`src/rtl/mux_tree_pipe_pkg.sv`:
```
// Shared sizing helpers for the pipelined N:1 selector: select width, latency,
// per-stage word counts and leaf padding.
package mux_tree_pipe_pkg;

    function automatic int unsigned f_clog2(input int unsigned n);
        int unsigned r = 0;
        while ((64'd1 << r) < 64'(n)) r++;
        return r;
    endfunction

    function automatic int unsigned f_sw(input int unsigned n);
        return (f_clog2(n) > 0) ? f_clog2(n) : 1;
    endfunction

    function automatic int unsigned f_lat(input int unsigned n, input int unsigned lvls);
        int unsigned l = (f_clog2(n) + lvls - 1) / lvls;
        return (l > 0) ? l : 1;
    endfunction

    // Words remaining after s stages, each stage grouping 2^lvls words into one.
    function automatic int unsigned f_words(input int unsigned n, input int unsigned lvls,
                                            input int unsigned s);
        int unsigned w = n;
        for (int unsigned i = 0; i < s; i++) w = (w + (32'd1 << lvls) - 1) >> lvls;
        return w;
    endfunction

    // Leaf count of one stage once its input is padded to whole groups.
    function automatic int unsigned f_pad(input int unsigned n, input int unsigned lvls);
        return f_words(n, lvls, 1) << lvls;
    endfunction

endpackage

```
`src/rtl/mux_tree_stage.sv`:
```
// One registered stage of the selector tree: 2^LVLS:1 reduction of NI words,
// carrying valid, the unused select bits and the en_n/err flags alongside.
module mux_tree_stage
    import mux_tree_pipe_pkg::*;
#(
    parameter int unsigned NI   = 16,
    parameter int unsigned WE   = 1,
    parameter int unsigned LVLS = 2,
    parameter int unsigned SWI  = 5,
    parameter logic [WE-1:0] DIS = '1
) (
    input  logic                                 clk,
    input  logic                                 rst,
    input  logic                                 adv,
    input  logic                                 prev_valid,
    input  logic [NI*WE-1:0]                     prev_data,
    input  logic [SWI-1:0]                       prev_sel,
    input  logic                                 prev_en_n,
    input  logic                                 prev_err,
    output logic                                 valid,
    output logic [f_words(NI, LVLS, 1)*WE-1:0]   data,
    output logic [SWI-LVLS-1:0]                  sel,
    output logic                                 en_n,
    output logic                                 err
);

    localparam int unsigned GS = 2 ** LVLS;
    localparam int unsigned NO = f_words(NI, LVLS, 1);
    localparam int unsigned NP = f_pad(NI, LVLS);

    logic [NP*WE-1:0] padded;
    logic [NO*WE-1:0] red;
    logic [LVLS-1:0]  idx;

    always_comb begin
        padded = {NP{DIS}};
        padded[NI*WE-1:0] = prev_data;
        idx = prev_sel[LVLS-1:0];
        red = '0;
        for (int unsigned j = 0; j < NO; j++) begin
            // Disabled or out-of-range items collapse to DIS at every level.
            if (prev_en_n || prev_err) begin
                red[j*WE +: WE] = DIS;
            end else begin
                red[j*WE +: WE] = padded[(j*GS + 32'(idx))*WE +: WE];
            end
        end
    end

    always_ff @(posedge clk or posedge rst) begin
        if (rst) begin
            valid <= 1'b0;
            data  <= '0;
            sel   <= '0;
            en_n  <= 1'b0;
            err   <= 1'b0;
        end else if (adv) begin
            valid <= prev_valid;
            data  <= red;
            sel   <= prev_sel[SWI-1:LVLS];
            en_n  <= prev_en_n;
            err   <= prev_err;
        end
    end

endmodule

```
`src/rtl/mux_tree_pipe.sv`:
```
// Pipelined N:1 selector with valid/ready handshake and out-of-range detection.
// Define MUX_PARITY_EN to add the registered even-parity output out_par.
module mux_tree_pipe
    import mux_tree_pipe_pkg::*;
#(
    parameter int unsigned N    = 16,
    parameter int unsigned W    = 1,
    parameter int unsigned LVLS = 2,
    parameter logic [W-1:0] DIS_VAL = '1,
    localparam int unsigned SW  = f_sw(N)
) (
    input  logic            clk,
    input  logic            rst,
    input  logic            in_valid,
    output logic            in_ready,
    input  logic [N*W-1:0]  in_data,
    input  logic [SW-1:0]   in_sel,
    input  logic            in_en_n,
    output logic            out_valid,
    input  logic            out_ready,
`ifdef MUX_PARITY_EN
    output logic            out_par,
`endif
    output logic [W-1:0]    out_data,
    output logic            out_err
);

    localparam int unsigned LAT = f_lat(N, LVLS);
    // One spare select bit keeps every carried select field at least one bit wide.
    localparam int unsigned TSW = LAT * LVLS + 1;

`ifdef MUX_PARITY_EN
    // Parity rides as an extra top bit of each word, so it shares the output register.
    localparam int unsigned WE = W + 1;
    localparam logic [WE-1:0] DIS_EXT = {^DIS_VAL, DIS_VAL};
`else
    localparam int unsigned WE = W;
    localparam logic [WE-1:0] DIS_EXT = DIS_VAL;
`endif

    logic            adv;
    logic            in_err;
    logic [TSW-1:0]  sel_ext;
    logic [N*WE-1:0] data_ext;
    logic            unused_tail;

    always_comb begin
        data_ext = '0;
        for (int unsigned i = 0; i < N; i++) begin
`ifdef MUX_PARITY_EN
            data_ext[i*WE +: WE] = {^in_data[i*W +: W], in_data[i*W +: W]};
`else
            data_ext[i*WE +: WE] = in_data[i*W +: W];
`endif
        end
    end

    assign in_err   = !in_en_n && (32'(in_sel) >= N);
    assign sel_ext  = TSW'(in_sel);
    assign adv      = !out_valid || out_ready;
    assign in_ready = adv && !rst;

    for (genvar s = 0; s < LAT; s++) begin : g_stg
        localparam int unsigned NI  = f_words(N, LVLS, s);
        localparam int unsigned NO  = f_words(N, LVLS, s + 1);
        localparam int unsigned SWI = TSW - s * LVLS;

        logic                 p_valid;
        logic [NI*WE-1:0]     p_data;
        logic [SWI-1:0]       p_sel;
        logic                 p_en_n;
        logic                 p_err;
        logic                 valid;
        logic [NO*WE-1:0]     data;
        logic [SWI-LVLS-1:0]  sel;
        logic                 en_n;
        logic                 err;

        if (s == 0) begin : g_head
            assign p_valid = in_valid;
            assign p_data  = data_ext;
            assign p_sel   = sel_ext;
            assign p_en_n  = in_en_n;
            assign p_err   = in_err;
        end else begin : g_link
            assign p_valid = g_stg[s-1].valid;
            assign p_data  = g_stg[s-1].data;
            assign p_sel   = g_stg[s-1].sel;
            assign p_en_n  = g_stg[s-1].en_n;
            assign p_err   = g_stg[s-1].err;
        end

        mux_tree_stage #(
            .NI   (NI),
            .WE   (WE),
            .LVLS (LVLS),
            .SWI  (SWI),
            .DIS  (DIS_EXT)
        ) u_stage (
            .clk        (clk),
            .rst        (rst),
            .adv        (adv),
            .prev_valid (p_valid),
            .prev_data  (p_data),
            .prev_sel   (p_sel),
            .prev_en_n  (p_en_n),
            .prev_err   (p_err),
            .valid      (valid),
            .data       (data),
            .sel        (sel),
            .en_n       (en_n),
            .err        (err)
        );
    end

    assign out_valid = g_stg[LAT-1].valid;
    assign out_data  = g_stg[LAT-1].data[W-1:0];
    assign out_err   = g_stg[LAT-1].err;
`ifdef MUX_PARITY_EN
    assign out_par   = g_stg[LAT-1].data[W];
`endif

    // Select remainder and en_n of the last stage have no consumer.
    assign unused_tail = ^{g_stg[LAT-1].sel, g_stg[LAT-1].en_n};

endmodule
```
`config.mk`:
```
export PLATFORM = asap7
export DESIGN_NAME = mux_tree_pipe
export DESIGN_NICKNAME = d
export VERILOG_FILES = /design/src/rtl/mux_tree_pipe_pkg.sv /design/src/rtl/mux_tree_stage.sv /design/src/rtl/mux_tree_pipe.sv
export SDC_FILE = /design/constraint.sdc
export NUM_CORES = 1
export LEC_CHECK = 0
export BUFFER_PORTS_ARGS = -buffer_cell BUFx2_ASAP7_75t_R
export CORE_ASPECT_RATIO = 0.9
export CORE_MARGIN = 1
export CORE_UTILIZATION = 40
export CORNER = TC
export CTS_CLUSTER_DIAMETER = 50
export DETAILED_ROUTE_END_ITERATION = 8
export GPL_TIMING_DRIVEN = 0
export PLACE_DENSITY = 0.68
export SLEW_MARGIN = 20
export SYNTH_ARGS = -nofsm -noshare
export SYNTH_HDL_FRONTEND = slang
export SYNTH_SLANG_ARGS = --single-unit
```
`constraint.sdc`:
```
# times in ps, capacitances in fF
create_clock -name clk -period 230 [get_ports clk]
set_input_delay 23 -clock clk [delete_from_list [all_inputs] [get_ports clk]]
set_output_delay 23 -clock clk [all_outputs]
set_load 1 [all_outputs]
```
Word level (Yosys, flattened, before mapping)
Index checks and enable logic that the tools add are counted.
{"block": "word_totals", "ff_bits": 10, "out_inout_bits": 4}
{"block": "classes", "n_addsub": 3, "n_shift": 5, "muxes": 5, "reduce_logical": 4}
{"operator": "indexed part select 16 x 33 -> 1 bit", "n": 3}
{"operator": "indexed part select 16 x 3 -> 1 bit", "n": 1}
{"operator": "adder 4 x 2 -> 5 bit, first input constant", "n": 2}
{"operator": "two-way mux 1 bit", "n": 5}
{"operator": "adder 3 x 2 -> 4 bit, first input constant", "n": 1}
{"operator": "indexed part select 4 x 3 -> 1 bit", "n": 1}
{"operator": "zero test 1 bit", "n": 2}
{"operator": "logical AND 1 bit", "n": 1}
{"operator": "logical OR 1 bit", "n": 1}

Logic depth before layout (Yosys ltp)
Gate-level depths: netlist (run 1).
{"block": "logic_depth", "word_depth": 3, "ltp_mapped": 5, "ltp_nobuf": 3}

Hierarchy
From an unflattened synthesis (run 1), not the netlist that was laid out.
{"block": "unflattened", "cells_unflattened": 94, "area_unflattened_um2": 12.174}
{"mod": "mux_tree_stage (g_stg[0].u_stage)", "n_inst": 1, "cells_each": 60, "area_per_inst_um2": 8.019, "seq_area_each_um2": 3.791}
{"mod": "mux_tree_stage (g_stg[1].u_stage)", "n_inst": 1, "cells_each": 30, "area_per_inst_um2": 3.849, "seq_area_each_um2": 1.895}
{"mod": "mux_tree_pipe", "n_inst": 1, "cells_each": 4, "area_per_inst_um2": 0.306, "seq_area_each_um2": 0.000}

Worst setup path before layout (run 1)
Ideal clock, no wire load.
{"block": "synth_timing", "kind": "reg-to-reg", "startpoint": "reg g_stg[1].u_stage.valid", "endpoint": "reg g_stg[0].u_stage.data[0]", "setup_time_ps": 27.1, "arrival_time_ps": 152.2, "required_time_ps": 202.9, "slack_ps": 50.7, "path_stages_with_launch": 5, "path_buffers": 1, "cell_sequence": "DFFASRHQNx1 -> OR2x2 -> BUFx6f -> AND3x2 -> AOI221x1"}
{"block": "synth_between", "elab_chain_len": 2}
{"item": "start: declaration", "line": "mux_tree_stage.sv:20", "rtl": "output logic valid,"}
{"item": "start signal: assignment", "line": "mux_tree_stage.sv:58", "rtl": "valid <= prev_valid;"}
{"item": "zero test 1 bit", "line": "mux_tree_pipe.sv:60", "rtl": "assign adv = !out_valid || out_ready;"}
{"item": "logical OR 1 bit", "line": "mux_tree_pipe.sv:60"}
{"item": "end signal: assignment", "line": "mux_tree_stage.sv:59", "rtl": "data <= red;"}
{"item": "end: declaration", "line": "mux_tree_stage.sv:21", "rtl": "output logic [f_words(NI, LVLS, 1)*WE-1:0] data,"}
No other way between the ends.
A chain may end at the register's enable or synchronous reset.

Final worst setup path (run 1)
{"block": "layout_timing", "startpoint": "reg g_stg[1].u_stage.valid", "endpoint": "out in_ready"}
{"block": "layout_between", "elab_chain_len": 3}
{"item": "zero test 1 bit", "line": "mux_tree_pipe.sv:60"}
{"item": "logical OR 1 bit", "line": "mux_tree_pipe.sv:60"}
{"item": "logical AND 1 bit", "line": "mux_tree_pipe.sv:61", "rtl": "assign in_ready = adv && !rst;"}
{"item": "end: declaration", "line": "mux_tree_pipe.sv:15", "rtl": "output logic in_ready,"}
No other way between the ends.

==> impl_results.rst, run 1 <==
.. list-table::
   :header-rows: 1

   * - Metric
     - Value
   * - Outcome
     - finished clean
   * - Overall Global Routing Usage
     - 0.0456
   * - First-pass GRT wire length
     - approximately 280 um
   * - Number of global-route vias before repair
     - 740
   * - Cell area after placement
     - 13.0 um2
   * - TritonCTS clock tree
     - built
   * - Net Sw Frac
     - 0.285
   * - Area of the placeable core
     - 23.5 um2
   * - Fraction of final layout cells with drive strength greater than 1
     - 0.444
   * - Area of the die
     - slightly below 50 um2
   * - R2R setup slack
     - between 40 and 50 ps
   * - Proportion of netlist area held by the largest area contributor
     - 0.390
   * - Synth Instances
     - 77
   * - Routed wl M3
     - 68 um
   * - Number of standard-cell rows in the floorplan
     - 17
   * - Dominant cells by area after synthesis
     - DFFASRHQNx1 (39%), NAND2x1 (9.0%), AOI221x1 (8.4%)
   * - Maximum level of the CTS H-tree
     - 1
   * - CTS Buffer Depth
     - 2
   * - Internal power summed over all cells
     - 106 uW
   * - Master of the slowest instance on the critical path
     - DFFASRHQNx1
   * - Clock sink count
     - 10
   * - Total I/O pin count
     - 29
   * - Hold Path Class
     - in2reg
   * - Number of warnings reported in the yosys synthesis log
     - 1
   * - Seq cells post-synth
     - 10
   * - Max-capacitance violation count
     - 0
   * - Endpoint of the worst register-to-register path
     - g_stg[0].u_stage.data[1]$_DFFE_PP0P_
   * - RePlAce Congestion
     - 0.512
   * - First-pass DRT Iterations
     - 2
   * - Achievable Freq
     - 4510 MHz
   * - Starting Density
     - 0.413
   * - Largest family of logic cells by synthesized area
     - compound AO/OA/AOI/OAI gates
   * - Final count of pins violating max slew
     - 0
   * - Vertical die dimension
     - 6.68 um
   * - Delay-heaviest family, CP
     - flip-flops
   * - Leakage power
     - slightly below 9 nW
   * - Synth-to-Final Area Change
     - 38.5%
   * - Final routed DRC violation total
     - 0
   * - Maximum fanout encountered on the critical timing path
     - 10
   * - Count of port buffers added during placement
     - 26
   * - Clk root buf
     - BUFx2
   * - Vias per cell
     - 4.70
   * - Critical path buffer and inverter count
     - 2
   * - Share of synthesized cell area in and, or, nand and nor gates
     - 0.237
   * - Critical path startpoint category
     - register
   * - Residual antenna-violating net count after detailed routing
     - 0
   * - Worst path arrival time
     - just under 200 ps
   * - IR Drop Worst-Case VDD
     - roughly 0.0053 V
   * - Wire length on M2
     - 59 um
   * - Flop pwr share
     - 0.402
   * - WHS
     - 3.46 ps
   * - Pin count of the biggest net entering global routing
     - 12
   * - Pre-CTS setup slack
     - approximately 43 ps
   * - Worst setup path startpoint
     - g_stg[1].u_stage.valid$_DFFE_PP0P_
   * - Delay of the slowest critical-path stage
     - 68 ps
   * - Worst Clk Skew
     - about 1.6 ps
   * - Antenna cells
     - 0
   * - Via total after detailed routing
     - slightly above 700
   * - Termination of the worst setup path
     - in_ready
   * - Setup repair after global routing missed its margin
     - no
   * - Register area share after synthesis
     - 0.390
   * - Cell area after synthesis
     - between 9 and 10 um2
   * - Horizontal die dimension
     - 7.20 um
   * - Slew at the pin with the worst max-slew slack
     - 87.4 ps
   * - Post-synthesis average cell area
     - 0.126 um2
   * - Worst setup EP type
     - primary output
   * - Cell type with the highest aggregate area in the netlist
     - DFFASRHQNx1
   * - Critical path start-end classification
     - reg2out
   * - DRC marker count from the first detailed-route iteration
     - 2
   * - Power density normalized to cell area
     - 11,000 nW/um2
   * - Worst-case reg-to-reg path depth
     - 4
   * - Rel. slew slack
     - 0.727
   * - Nets
     - about 140
   * - Clock Latency Late Sink
     - 38 ps
   * - Gate power share
     - 0.297
   * - Count of cell types in the netlist
     - 17
   * - Setup TNS
     - 0 ps
   * - Adder-cell share of the synthesized area
     - 0
   * - R2r startpoint
     - g_stg[1].u_stage.valid$_DFFE_PP0P_
   * - Number of logic stages on the critical path including buffering
     - 4
   * - Synthesized-area fraction occupied by xor and xnor cells
     - 0
   * - GRT overflow
     - 0
   * - Complex-gate fraction of the synthesized area
     - 0.246
   * - Final critical-path share of the clock period
     - 0.965
   * - Final worst path period need
     - 222 ps
   * - Detailed-route wire length per cell
     - 1.05 um
   * - Routed length on M4
     - 20 um
   * - CP Data Required Time
     - roughly 210 ps
   * - End-of-flow core utilization
     - 0.572
   * - Post-layout worst setup margin
     - 8.11 ps
   * - Final setup violation count
     - 0
   * - CP Cell Sequence
     - OR2x2 > BUFx6f > AND2x2 > BUFx2
   * - Switching Power
     - 42.4 uW
   * - Final hold violation count
     - 0
   * - Final cell area excluding filler cells
     - around 13 um2
   * - Clock buffers created by TritonCTS
     - 3
   * - Worst-path clk slew
     - about 20 ps
   * - Setup Buffers After CTS
     - 0
   * - HPWL Detailed
     - 138 um
   * - Total wire length
     - 159 um
   * - Fraction of power consumed by the clock network
     - 0.301
## synth_stat cells
library cell   n
TIELOx1        1
INVx1         16
DFFASRHQNx1   10
BUFx3          1
AND3x2         2
BUFx6f         2
AND2x2         6
BUFx2          1
OA21x2         5
AO21x1         7
NAND2x1       10
OA211x2        2
OA31x2         1
TIEHIx1        1
AOI221x1       4
OR2x2          1
NOR2x1         7
## state kept, by name, summed over array words and instances (netlist names)
name,count
g_stg.u_stage.sel,2
g_stg.u_stage.en_n,1
g_stg.u_stage.data,5
g_stg.u_stage.valid,2
## worst min-delay path by stage
stage,to,cells past startpoint,slack [ps],from
after floorplan,g_stg[0].u_stage.data[0]$_DFFE_PP0P_,1,24,rst
after global placement,g_stg[0].u_stage.sel[0]$_DFFE_PP0P_,2,45,rst
after detailed placement,g_stg[1].u_stage.data$_DFFE_PP0P_,2,45,rst
after CTS,g_stg[0].u_stage.sel[0]$_DFFE_PP0P_,2,3,in_sel[2]
after global routing,g_stg[0].u_stage.sel[0]$_DFFE_PP0P_,2,2,in_sel[2]
final,g_stg[0].u_stage.sel[0]$_DFFE_PP0P_,2,3,in_sel[2]
## stage by stage
stage,instances,total power [mW]
detailed placement,146,0.105
floorplan,86,0.0928
finish,151,0.149
CTS,151,0.150
global route,151,0.154
global placement,146,0.105
## metal layers
| metal | global-route usage | share of wire | vias to the layer above |
|---|---|---|---|
| M1 | - | - | 309 |
| M2 | 0.0841 | 0.37 | 353 |
| M3 | 0.0845 | 0.43 | 38 |
| M4 | 0.0282 | 0.13 | 9 |
| M5 | 0.0295 | 0.063 | 0 |
| M6 | 0 | 0 | 0 |
| M7 | 0 | 0 | - |
## power by group through the flow
stage | Sequential [mW] | Clock (mW) | Combinational [mW]
after floorplan | 0.0604 | 0 | 0.0323
after global placement | 0.0610 | 0 | 0.0436
after detailed placement | 0.0610 | 0 | 0.0441
after CTS | 0.0599 | 0.0452 | 0.0445
after global routing | 0.0603 | 0.0468 | 0.0468
final | 0.0598 | 0.0448 | 0.0442
## cell type report
cell class                 count  area [um2]
tap                           34       0.991
multi-input combinational     45        4.69
clock buffer                   4       0.394
inverter                      16       0.700
timing repair buffer          27        1.97
buffer                         4       0.452
sequential                    10        3.79
tie                           11       0.481
fill                         140        10.1
## worst register-to-register path, stage by stage (launching register included)
cell and delay [ps]:
DFFASRHQNx1 68, OR2x2 30, BUFx6f 22, AND3x2 27
AOI221x1 17
## placed cells by master (no fill, tap or decap)
master,synthesis,final
BUFx6f,2,2
BUFx3,1,1
TIEHIx1,1,10
OA21x2,5,5
OR2x2,1,1
OA31x2,1,1
BUFx8,0,1
AND3x2,2,2
BUFx2,1,31
AND2x2,6,6
AOI221x1,4,4
NAND2x1,10,10
INVx1,16,16
OA211x2,2,2
TIELOx1,1,1
AO21x1,7,7
NOR2x1,7,7
DFFASRHQNx1,10,10
## cell families after synthesis
| logic type | after synthesis |
|---|---|
| buf+inv | 20 |
| other cells | 2 |
| compound gates | 19 |
| flops | 10 |
| simple gates | 26 |
## what timing repair did
action,CTS,global route
hold endpoints to repair,4,0
hold buffers,1,0
resized for setup,0,0
setup endpoints to repair,0,0
Note: power is estimated with default switching activity, not from simulation.
==> inputs of run 2 (changes only) <==
--- a/config.mk
+++ b/config.mk
@@ -5,6 +5,7 @@
 export SDC_FILE = /design/constraint.sdc
 export NUM_CORES = 1
 export LEC_CHECK = 0
+export ABC_AREA = 1
 export BUFFER_PORTS_ARGS = -buffer_cell BUFx2_ASAP7_75t_R
 export CORE_ASPECT_RATIO = 0.9
 export CORE_MARGIN = 1
@@ -13,7 +14,7 @@
 export CTS_CLUSTER_DIAMETER = 50
 export DETAILED_ROUTE_END_ITERATION = 8
 export GPL_TIMING_DRIVEN = 0
-export PLACE_DENSITY = 0.68
+export PLACE_DENSITY = 0.67
 export SLEW_MARGIN = 20
 export SYNTH_ARGS = -nofsm -noshare
 export SYNTH_HDL_FRONTEND = slang
==> impl_results.rst, run 2 <==
.. list-table::
   :header-rows: 1

   * - Metric
     - Value
   * - Outcome
     - finished clean
   * - Register Area
     - 3.79 um2 (unchanged)
   * - R2r startpoint
     - g_stg[1].u_stage.valid$_DFFE_PP0P_
   * - Antenna cells
     - 0 (unchanged)
   * - GRT overflow
     - 0 (unchanged)
   * - Endpoint of the worst register-to-register path
     - g_stg[0].u_stage.data[2]$_DFFE_PP0P_
   * - Cell area after placement
     - 13.4 um2 (+3.0%)
   * - GRT busiest layer
     - M2
   * - Termination of the worst setup path
     - in_ready
   * - Global-route M4 utilization
     - 0.0201 (-0.00814)
   * - DRC marker count from the first detailed-route iteration
     - 8 (+6)
   * - Synth Instances
     - 79 (+2.6%)
   * - Clk root buf
     - BUFx2
   * - Horizontal die dimension
     - 7.28 um (+1.2%)
   * - Worst-path clk slew
     - 21 ps (about the same)
   * - Number of warnings reported in the yosys synthesis log
     - 1 (unchanged)
   * - Commonest non-fill, non-tap cells in the layout
     - BUFx2 (31), AOI21x1 (15), AND2x2 (14)
   * - Final worst path period need
     - 216 ps (-5.87 ps)
   * - Starting Density
     - 0.418 (+0.00485)
   * - Leading cell type in the layout, fill and taps excluded
     - BUFx2
   * - End-of-flow core utilization
     - 0.574 (+0.00155)
   * - HPWL Detailed
     - 151 um (+9.3%)
   * - Post-CTS Hold Fix Bufs
     - 0 (-1)
   * - Filler Cell Count
     - 152 (+8.6%)
   * - Total I/O pin count
     - 29 (unchanged)
   * - Largest registers in the final layout
     - g_stg.u_stage.data (5), g_stg.u_stage.sel (2), g_stg.u_stage.valid (2)
   * - Final setup violation count
     - 0 (unchanged)
   * - Setup repair after global routing missed its margin
     - no
   * - First-pass GRT wire length
     - 309 um (+12%)
   * - Fraction of final layout cells with drive strength greater than 1
     - 0.487 (+0.0430)
   * - Register area share after synthesis
     - 0.377 (-0.0124)
   * - R2R setup slack
     - 46 ps (-2 ps)
   * - Setup TNS
     - 0 ps (unchanged)
   * - TritonCTS clock tree
     - built
   * - Total wire length
     - 169 um (+6.3%)
   * - Number of flip-flops in the largest register
     - 5 (unchanged)
   * - Routed length on M4
     - 13 um (-35%)
   * - Detailed-route wire length per cell
     - 1.10 um (+4.9%)
   * - Vertical die dimension
     - 6.75 um (+1.2%)
   * - Seq cells post-synth
     - 10 (unchanged)
   * - Vias per cell
     - 5.03 (+7.2%)
   * - Worst path arrival time
     - 193 ps (-6 ps)
   * - Design Power
     - 153 uW (+2.8%)
   * - Worst setup EP type
     - primary output
   * - Clock buffers created by TritonCTS
     - 3 (unchanged)
   * - Clock sink count
     - 10 (unchanged)
   * - Hold Path Class
     - in2async
   * - Final cell area excluding filler cells
     - 13.8 um2 (+2.4%)
   * - Max-capacitance violation count
     - 0 (unchanged)
   * - Worst-case reg-to-reg path depth
     - 3 (-1)
   * - Cell type with the highest aggregate area in the netlist
     - DFFASRHQNx1
   * - First-pass DRT Iterations
     - 2 (unchanged)
   * - Proportion of netlist area held by the largest area contributor
     - 0.377 (-0.0124)
   * - Maximum level of the CTS H-tree
     - 1 (unchanged)
   * - Count of port buffers added during placement
     - 27 (+3.8%)
   * - Nets
     - 145 (+1.4%)
   * - Rel. slew slack
     - 0.741 (+0.0138)
   * - Count of cell types in the netlist
     - 17 (unchanged)
   * - Primary FF master, synth
     - DFFASRHQNx1
   * - Global Route M2 Usage
     - 0.0939 (+0.00986)
   * - M3 Use GR
     - 0.0936 (+0.00902)
   * - Slew at the pin with the worst max-slew slack
     - 83.0 ps (-4.43 ps)
   * - CTS Buffer Depth
     - 2 (unchanged)
   * - Worst Clk Skew
     - 2.56 ps (+0.935 ps)
   * - Wire length on M2
     - 56 um (-5.1%)
   * - Via total after detailed routing
     - 770 (+8.6%)
   * - Residual antenna-violating net count after detailed routing
     - 0 (unchanged)
   * - Achievable Freq
     - 4630 MHz (+2.7%)
   * - Synth async-reset ratio
     - 1.00 (unchanged)
   * - Worst setup path startpoint
     - g_stg[1].u_stage.valid$_DFFE_PP0P_
   * - Routed wl M3
     - 76 um (+12%)
   * - Dominant cells by area after synthesis
     - DFFASRHQNx1 (38%), AOI21x1 (17%), AND2x2 (12%)
   * - Cell with the most instances after synthesis
     - AOI21x1
   * - IR Drop Worst-Case VDD
     - 0.00438 V (-18%)
   * - Critical path startpoint category
     - register
   * - Area of the placeable core
     - 24.0 um2 (+2.1%)
   * - Number of instances in the placed design
     - 149 (+2.1%)
   * - Final non-filler cell total
     - 153 (+1.3%)
   * - Leakage power
     - 9.41 nW (+6.6%)
   * - CTS resizes
     - 0 (unchanged)
   * - Cell area after synthesis
     - 10.0 um2 (+3.3%)
   * - Final count of pins violating max slew
     - 0 (unchanged)
   * - Number of standard-cell rows in the floorplan
     - 17 (unchanged)
   * - Area of the die
     - 49.2 um2 (+2.3%)
   * - Commonest cells in the netlist
     - AOI21x1 (15), AND2x2 (14), INVx1 (11)
   * - Synth-to-Final Area Change
     - 37.3%
   * - Clock Latency Late Sink
     - 39 ps (about the same)
   * - Setup Buffers After CTS
     - 0 (unchanged)
   * - Maximum fanout encountered on the critical timing path
     - 8 (-2)
   * - Critical path start-end classification
     - reg2out
   * - RePlAce Congestion
     - 0.474 (-7.4%)
   * - Final critical-path share of the clock period
     - 0.939 (-0.0255)
   * - Biggest register
     - g_stg.u_stage.data
   * - Number of global-route vias before repair
     - 875 (+18%)
   * - Combined area of the multi-input logic cells
     - 5.31 um2 (+13%)
   * - Power density normalized to cell area
     - 11,100 nW/um2 (+0.37%)
   * - CP Data Required Time
     - 207 ps (about the same)
   * - Overall Global Routing Usage
     - 0.0509 (+0.00537)
   * - Final routed DRC violation total
     - 0 (unchanged)
   * - Post-synthesis average cell area
     - 0.127 um2 (+0.69%)
   * - Pin count of the biggest net entering global routing
     - 11 (-1)
   * - Final hold violation count
     - 0 (unchanged)
-- run 2: changes by cell type after synthesis, moves of 2 or more --
cell	before	now
NOR2x1	7	5
AOI221x1	4	0
AOI21x1	0	15
OA211x2	2	0
OR2x2	1	4
OA21x2	5	1
AND2x2	6	14
OAI21x1	0	7
AO21x2	0	3
AND3x2	2	0
INVx1	16	11
NAND2x1	10	2
AO21x1	7	0
-- run 2: critical path: stages (launching register included) --
cell         delay [ps]
DFFASRHQNx1          82
NOR2x2               34
NOR2x1               15
BUFx2                21
-- run 2: layout make-up --
| type | count | share of cell area |
|---|---|---|
| Buffer | 2 | 0.0159 |
| Clock buffer | 4 | 0.0285 |
| Inverter | 13 | 0.0465 |
| Multi-Input combinational cell | 52 | 0.385 |
| Sequential cell | 10 | 0.275 |
| Tap cell | 34 | 0.0719 |
| Tie cell | 11 | 0.0349 |
| Timing Repair Buffer | 27 | 0.143 |
-- run 2: kinds of logic after synthesis --
family	after synthesis	share of synthesized area
AOI/OAI and AO/OA	26	0.296
buffers and inverters	15	0.0856
other	2	0.00871
DFF	10	0.377
and+or+nand+nor	26	0.232
-- run 2: layer usage --
metal,part of all wire,vias to the layer above
M1,-,314
M6,0,0
M3,0.45,35
M5,0.14,0
M2,0.33,398
M4,0.077,23
M7,0,-
-- run 2: per-stage QoR --
step | worst slack (ps) | hold WS, ps
floorplan | 59.5 | 22.6
CTS | 12.6 | 0.826
global placement | 48.5 | 46.1
finish | 14.0 | 0.314
global route | 5.16 | 1.74
detailed placement | 47.7 | 47.2
-- run 2: where the power goes --
group	leakage (nW)	switching, mW	internal (mW)
Clock	0.443	0.0180	0.0278
Sequential	1.88	0.00702	0.0539
Combinational	7.09	0.0233	0.0229
-- run 2: worst min path at each step --
stage                     from                                   end  slack, ps  cells past startpoint
after floorplan            rst  g_stg[0].u_stage.data[0]$_DFFE_PP0P_         23                      1
after CTS                  rst     g_stg[1].u_stage.data$_DFFE_PP0P_        0.8                      2
after detailed placement   rst  g_stg[0].u_stage.data[2]$_DFFE_PP0P_         47                      2
final                      rst     g_stg[1].u_stage.data$_DFFE_PP0P_        0.3                      2
after global routing       rst     g_stg[1].u_stage.data$_DFFE_PP0P_          2                      2
after global placement     rst  g_stg[0].u_stage.data[2]$_DFFE_PP0P_         46                      2
==> inputs of run 3 (changes only) <==
--- a/config.mk
+++ b/config.mk
@@ -9,12 +9,12 @@
 export BUFFER_PORTS_ARGS = -buffer_cell BUFx2_ASAP7_75t_R
 export CORE_ASPECT_RATIO = 0.9
 export CORE_MARGIN = 1
-export CORE_UTILIZATION = 40
+export CORE_UTILIZATION = 30
 export CORNER = TC
 export CTS_CLUSTER_DIAMETER = 50
 export DETAILED_ROUTE_END_ITERATION = 8
 export GPL_TIMING_DRIVEN = 0
-export PLACE_DENSITY = 0.67
+export SETUP_SLACK_MARGIN = 50.0
 export SLEW_MARGIN = 20
 export SYNTH_ARGS = -nofsm -noshare
 export SYNTH_HDL_FRONTEND = slang
==> constraint.sdc (replaced) <==
# times in ps, capacitances in fF
create_clock -name clk -period 260 [get_ports clk]
set_input_delay 26 -clock clk [delete_from_list [all_inputs] [get_ports clk]]
set_output_delay 26 -clock clk [all_outputs]
set_load 1 [all_outputs]
==> impl_results.rst, run 3 (synthesis gave the netlist of run 2 again) <==
.. list-table::
   :header-rows: 1

   * - Metric
     - Value
   * - First-pass DRT Iterations
     - 2 (unchanged)
   * - Number of logic stages on the critical path including buffering
     - 3 (unchanged)
   * - Detailed-route wire length per cell
     - 1.15 um (+3.9%)
   * - Antenna cells
     - 0 (unchanged)
   * - Residual antenna-violating net count after detailed routing
     - 0 (unchanged)
   * - Final worst path period need
     - 196 ps
   * - Worst path arrival time
     - 170 ps (-23 ps)
   * - Critical path buffer and inverter count
     - 1 (unchanged)
   * - Delay-heaviest family, CP
     - flip-flops
   * - Setup repair after global routing missed its margin
     - no
   * - Worst Clk Skew
     - 2.29 ps (-0.265 ps)
   * - Number of flip-flops in the largest register
     - 5 (unchanged)
   * - Clock Latency Late Sink
     - 39 ps (about the same)
   * - Rel. slew slack
     - 0.732 (-0.00844)
   * - Critical path startpoint category
     - register
   * - Worst-path clk slew
     - 20 ps (about the same)
   * - Area of the placeable core
     - 32.7 um2 (+36%)
   * - Nets
     - 148 (+2.1%)
   * - Overall Global Routing Usage
     - 0.0427 (-0.00822)
   * - Hold Path Class
     - in2async
   * - Endpoint of the worst register-to-register path
     - g_stg[0].u_stage.data[2]$_DFFE_PP0P_
   * - Via total after detailed routing
     - 766 (-0.52%)
   * - Area of the die
     - 60.7 um2 (+23%)
   * - Maximum level of the CTS H-tree
     - 1 (unchanged)
   * - Outcome
     - finished clean
   * - Biggest register
     - g_stg.u_stage.data
   * - Slew at the pin with the worst max-slew slack
     - 85.7 ps (+2.70 ps)
   * - Vertical die dimension
     - 7.49 um (+11%)
   * - Final setup violation count
     - 0 (unchanged)
   * - Commonest non-fill, non-tap cells in the layout
     - BUFx2 (31), AOI21x1 (15), AND2x2 (14)
   * - CP Data Required Time
     - 234 ps (+27 ps)
   * - Master of the slowest instance on the critical path
     - DFFASRHQNx1
   * - Vias per cell
     - 4.73 (-6.0%)
   * - Total I/O pin count
     - 29 (unchanged)
   * - First-pass GRT wire length
     - 331 um (+7.1%)
   * - Leakage power
     - 9.75 nW (+3.6%)
   * - Leading cell type in the layout, fill and taps excluded
     - BUFx2
   * - Achievable Freq
     - 5110 MHz
   * - IR Drop Worst-Case VDD
     - 0.00254 V (-42%)
   * - R2r startpoint
     - g_stg[1].u_stage.valid$_DFFE_PP0P_
   * - Termination of the worst setup path
     - in_ready
   * - Worst setup path startpoint
     - g_stg[1].u_stage.valid$_DFFE_PP0P_
   * - DRC marker count from the first detailed-route iteration
     - 11 (+3)
   * - Starting Density
     - 0.308 (-0.110)
   * - Worst-case reg-to-reg path depth
     - 4 (+1)
   * - HPWL Detailed
     - 157 um (+3.9%)
   * - CTS Buffer Depth
     - 2 (unchanged)
   * - Largest registers in the final layout
     - g_stg.u_stage.data (5), g_stg.u_stage.sel (2), g_stg.u_stage.valid (2)
   * - Final critical-path share of the clock period
     - 0.753
   * - Total wire length
     - 186 um (+10%)
   * - TritonCTS clock tree
     - built
   * - Clock buffers created by TritonCTS
     - 3 (unchanged)
   * - Synth-to-Final Area Change
     - 41.6%
   * - Final count of pins violating max slew
     - 0 (unchanged)
   * - GRT overflow
     - 0 (unchanged)
   * - Setup TNS
     - 0 ps (unchanged)
   * - WHS
     - 4.20 ps (+3.89 ps)
   * - RePlAce Congestion
     - 0.473 (-0.27%)
   * - Clock sink count
     - 10 (unchanged)
   * - Count of port buffers added during placement
     - 27 (unchanged)
   * - Delay of the slowest critical-path stage
     - 72 ps (-10 ps)
   * - CP Cell Sequence
     - NOR2x2 > NOR2x1 > BUFx2
   * - CTS resizes
     - 0 (unchanged)
   * - Fraction of final layout cells with drive strength greater than 1
     - 0.500 (+0.0126)
   * - Max-capacitance violation count
     - 0 (unchanged)
   * - Number of standard-cell rows in the floorplan
     - 20 (+3)
   * - Horizontal die dimension
     - 8.10 um (+11%)
   * - Clk root buf
     - BUFx2
   * - Maximum fanout encountered on the critical timing path
     - 6 (-2)
   * - Pin count of the biggest net entering global routing
     - 11 (unchanged)
   * - Final hold violation count
     - 0 (unchanged)
   * - R2R setup slack
     - 70 ps (+24 ps)
   * - Power density normalized to cell area
     - 9660 nW/um2 (-13%)
   * - Final routed DRC violation total
     - 0 (unchanged)
   * - Critical path start-end classification
     - reg2out
   * - Worst setup EP type
     - primary output
   * - Number of global-route vias before repair
     - 820 (-6.3%)
[run 3: cell types whose count changed in the layout (fill, tap and decap cells not counted)]
cell   change
BUFx3      +3
[run 3: metrics by stage]
stage / total power [mW] / util / setup slack (ps) / cells / cell area [um2]
CTS: 0.137 / 0.430 / 54.0 / 160 / 14.1
global route: 0.143 / 0.436 / 56.7 / 162 / 14.2
global placement: 0.0960 / 0.416 / 75.6 / 155 / 13.6
floorplan: 0.0844 / - / 89.5 / 88 / 10.4
detailed placement: 0.0964 / 0.416 / 73.0 / 155 / 13.6
finish: 0.138 / 0.436 / 64.2 / 162 / 14.2
[run 3: layout make-up]
type	count	area, um2
plain buffers	2	0.219
clock buffers	4	0.394
fillers	178	18.4
inverters	13	0.642
multi-input cells	52	5.31
flip-flops and latches	10	3.79
well taps	40	1.17
tie cells	11	0.481
repair buffers	30	2.23
[run 3: timing repair]
action / CTS / global route
hold buffers: 0 / 0
endpoints found under the setup margin: 1 / 1
pin swaps: 0 / 1
setup buffers: 1 / 2
[run 3: power breakdown]
group	switching, mW	total [mW]	internal [mW]
Combinational	0.0219	0.0441	0.0222
Sequential	0.00554	0.0533	0.0477
Clock	0.0156	0.0401	0.0246
[run 3: worst min-delay path by stage]
stage                                                      end  slack, ps  cells after the start
after floorplan           g_stg[0].u_stage.data[0]$_DFFE_PP0P_         26                      1
after global placement       g_stg[1].u_stage.data$_DFFE_PP0P_         50                      2
after detailed placement     g_stg[1].u_stage.data$_DFFE_PP0P_         50                      2
after CTS                    g_stg[1].u_stage.data$_DFFE_PP0P_          4                      2
after global routing         g_stg[1].u_stage.data$_DFFE_PP0P_          5                      2
final                        g_stg[1].u_stage.data$_DFFE_PP0P_          4                      2
[run 3: metal layers]
metal	GRT usage	vias to the layer above	wire length, um
M1	-	320	-
M2	0.0909	389	75
M3	0.0737	41	77
M4	0.0149	16	14
M5	0.0340	0	19
M6	0	0	0
M7	0	-	0
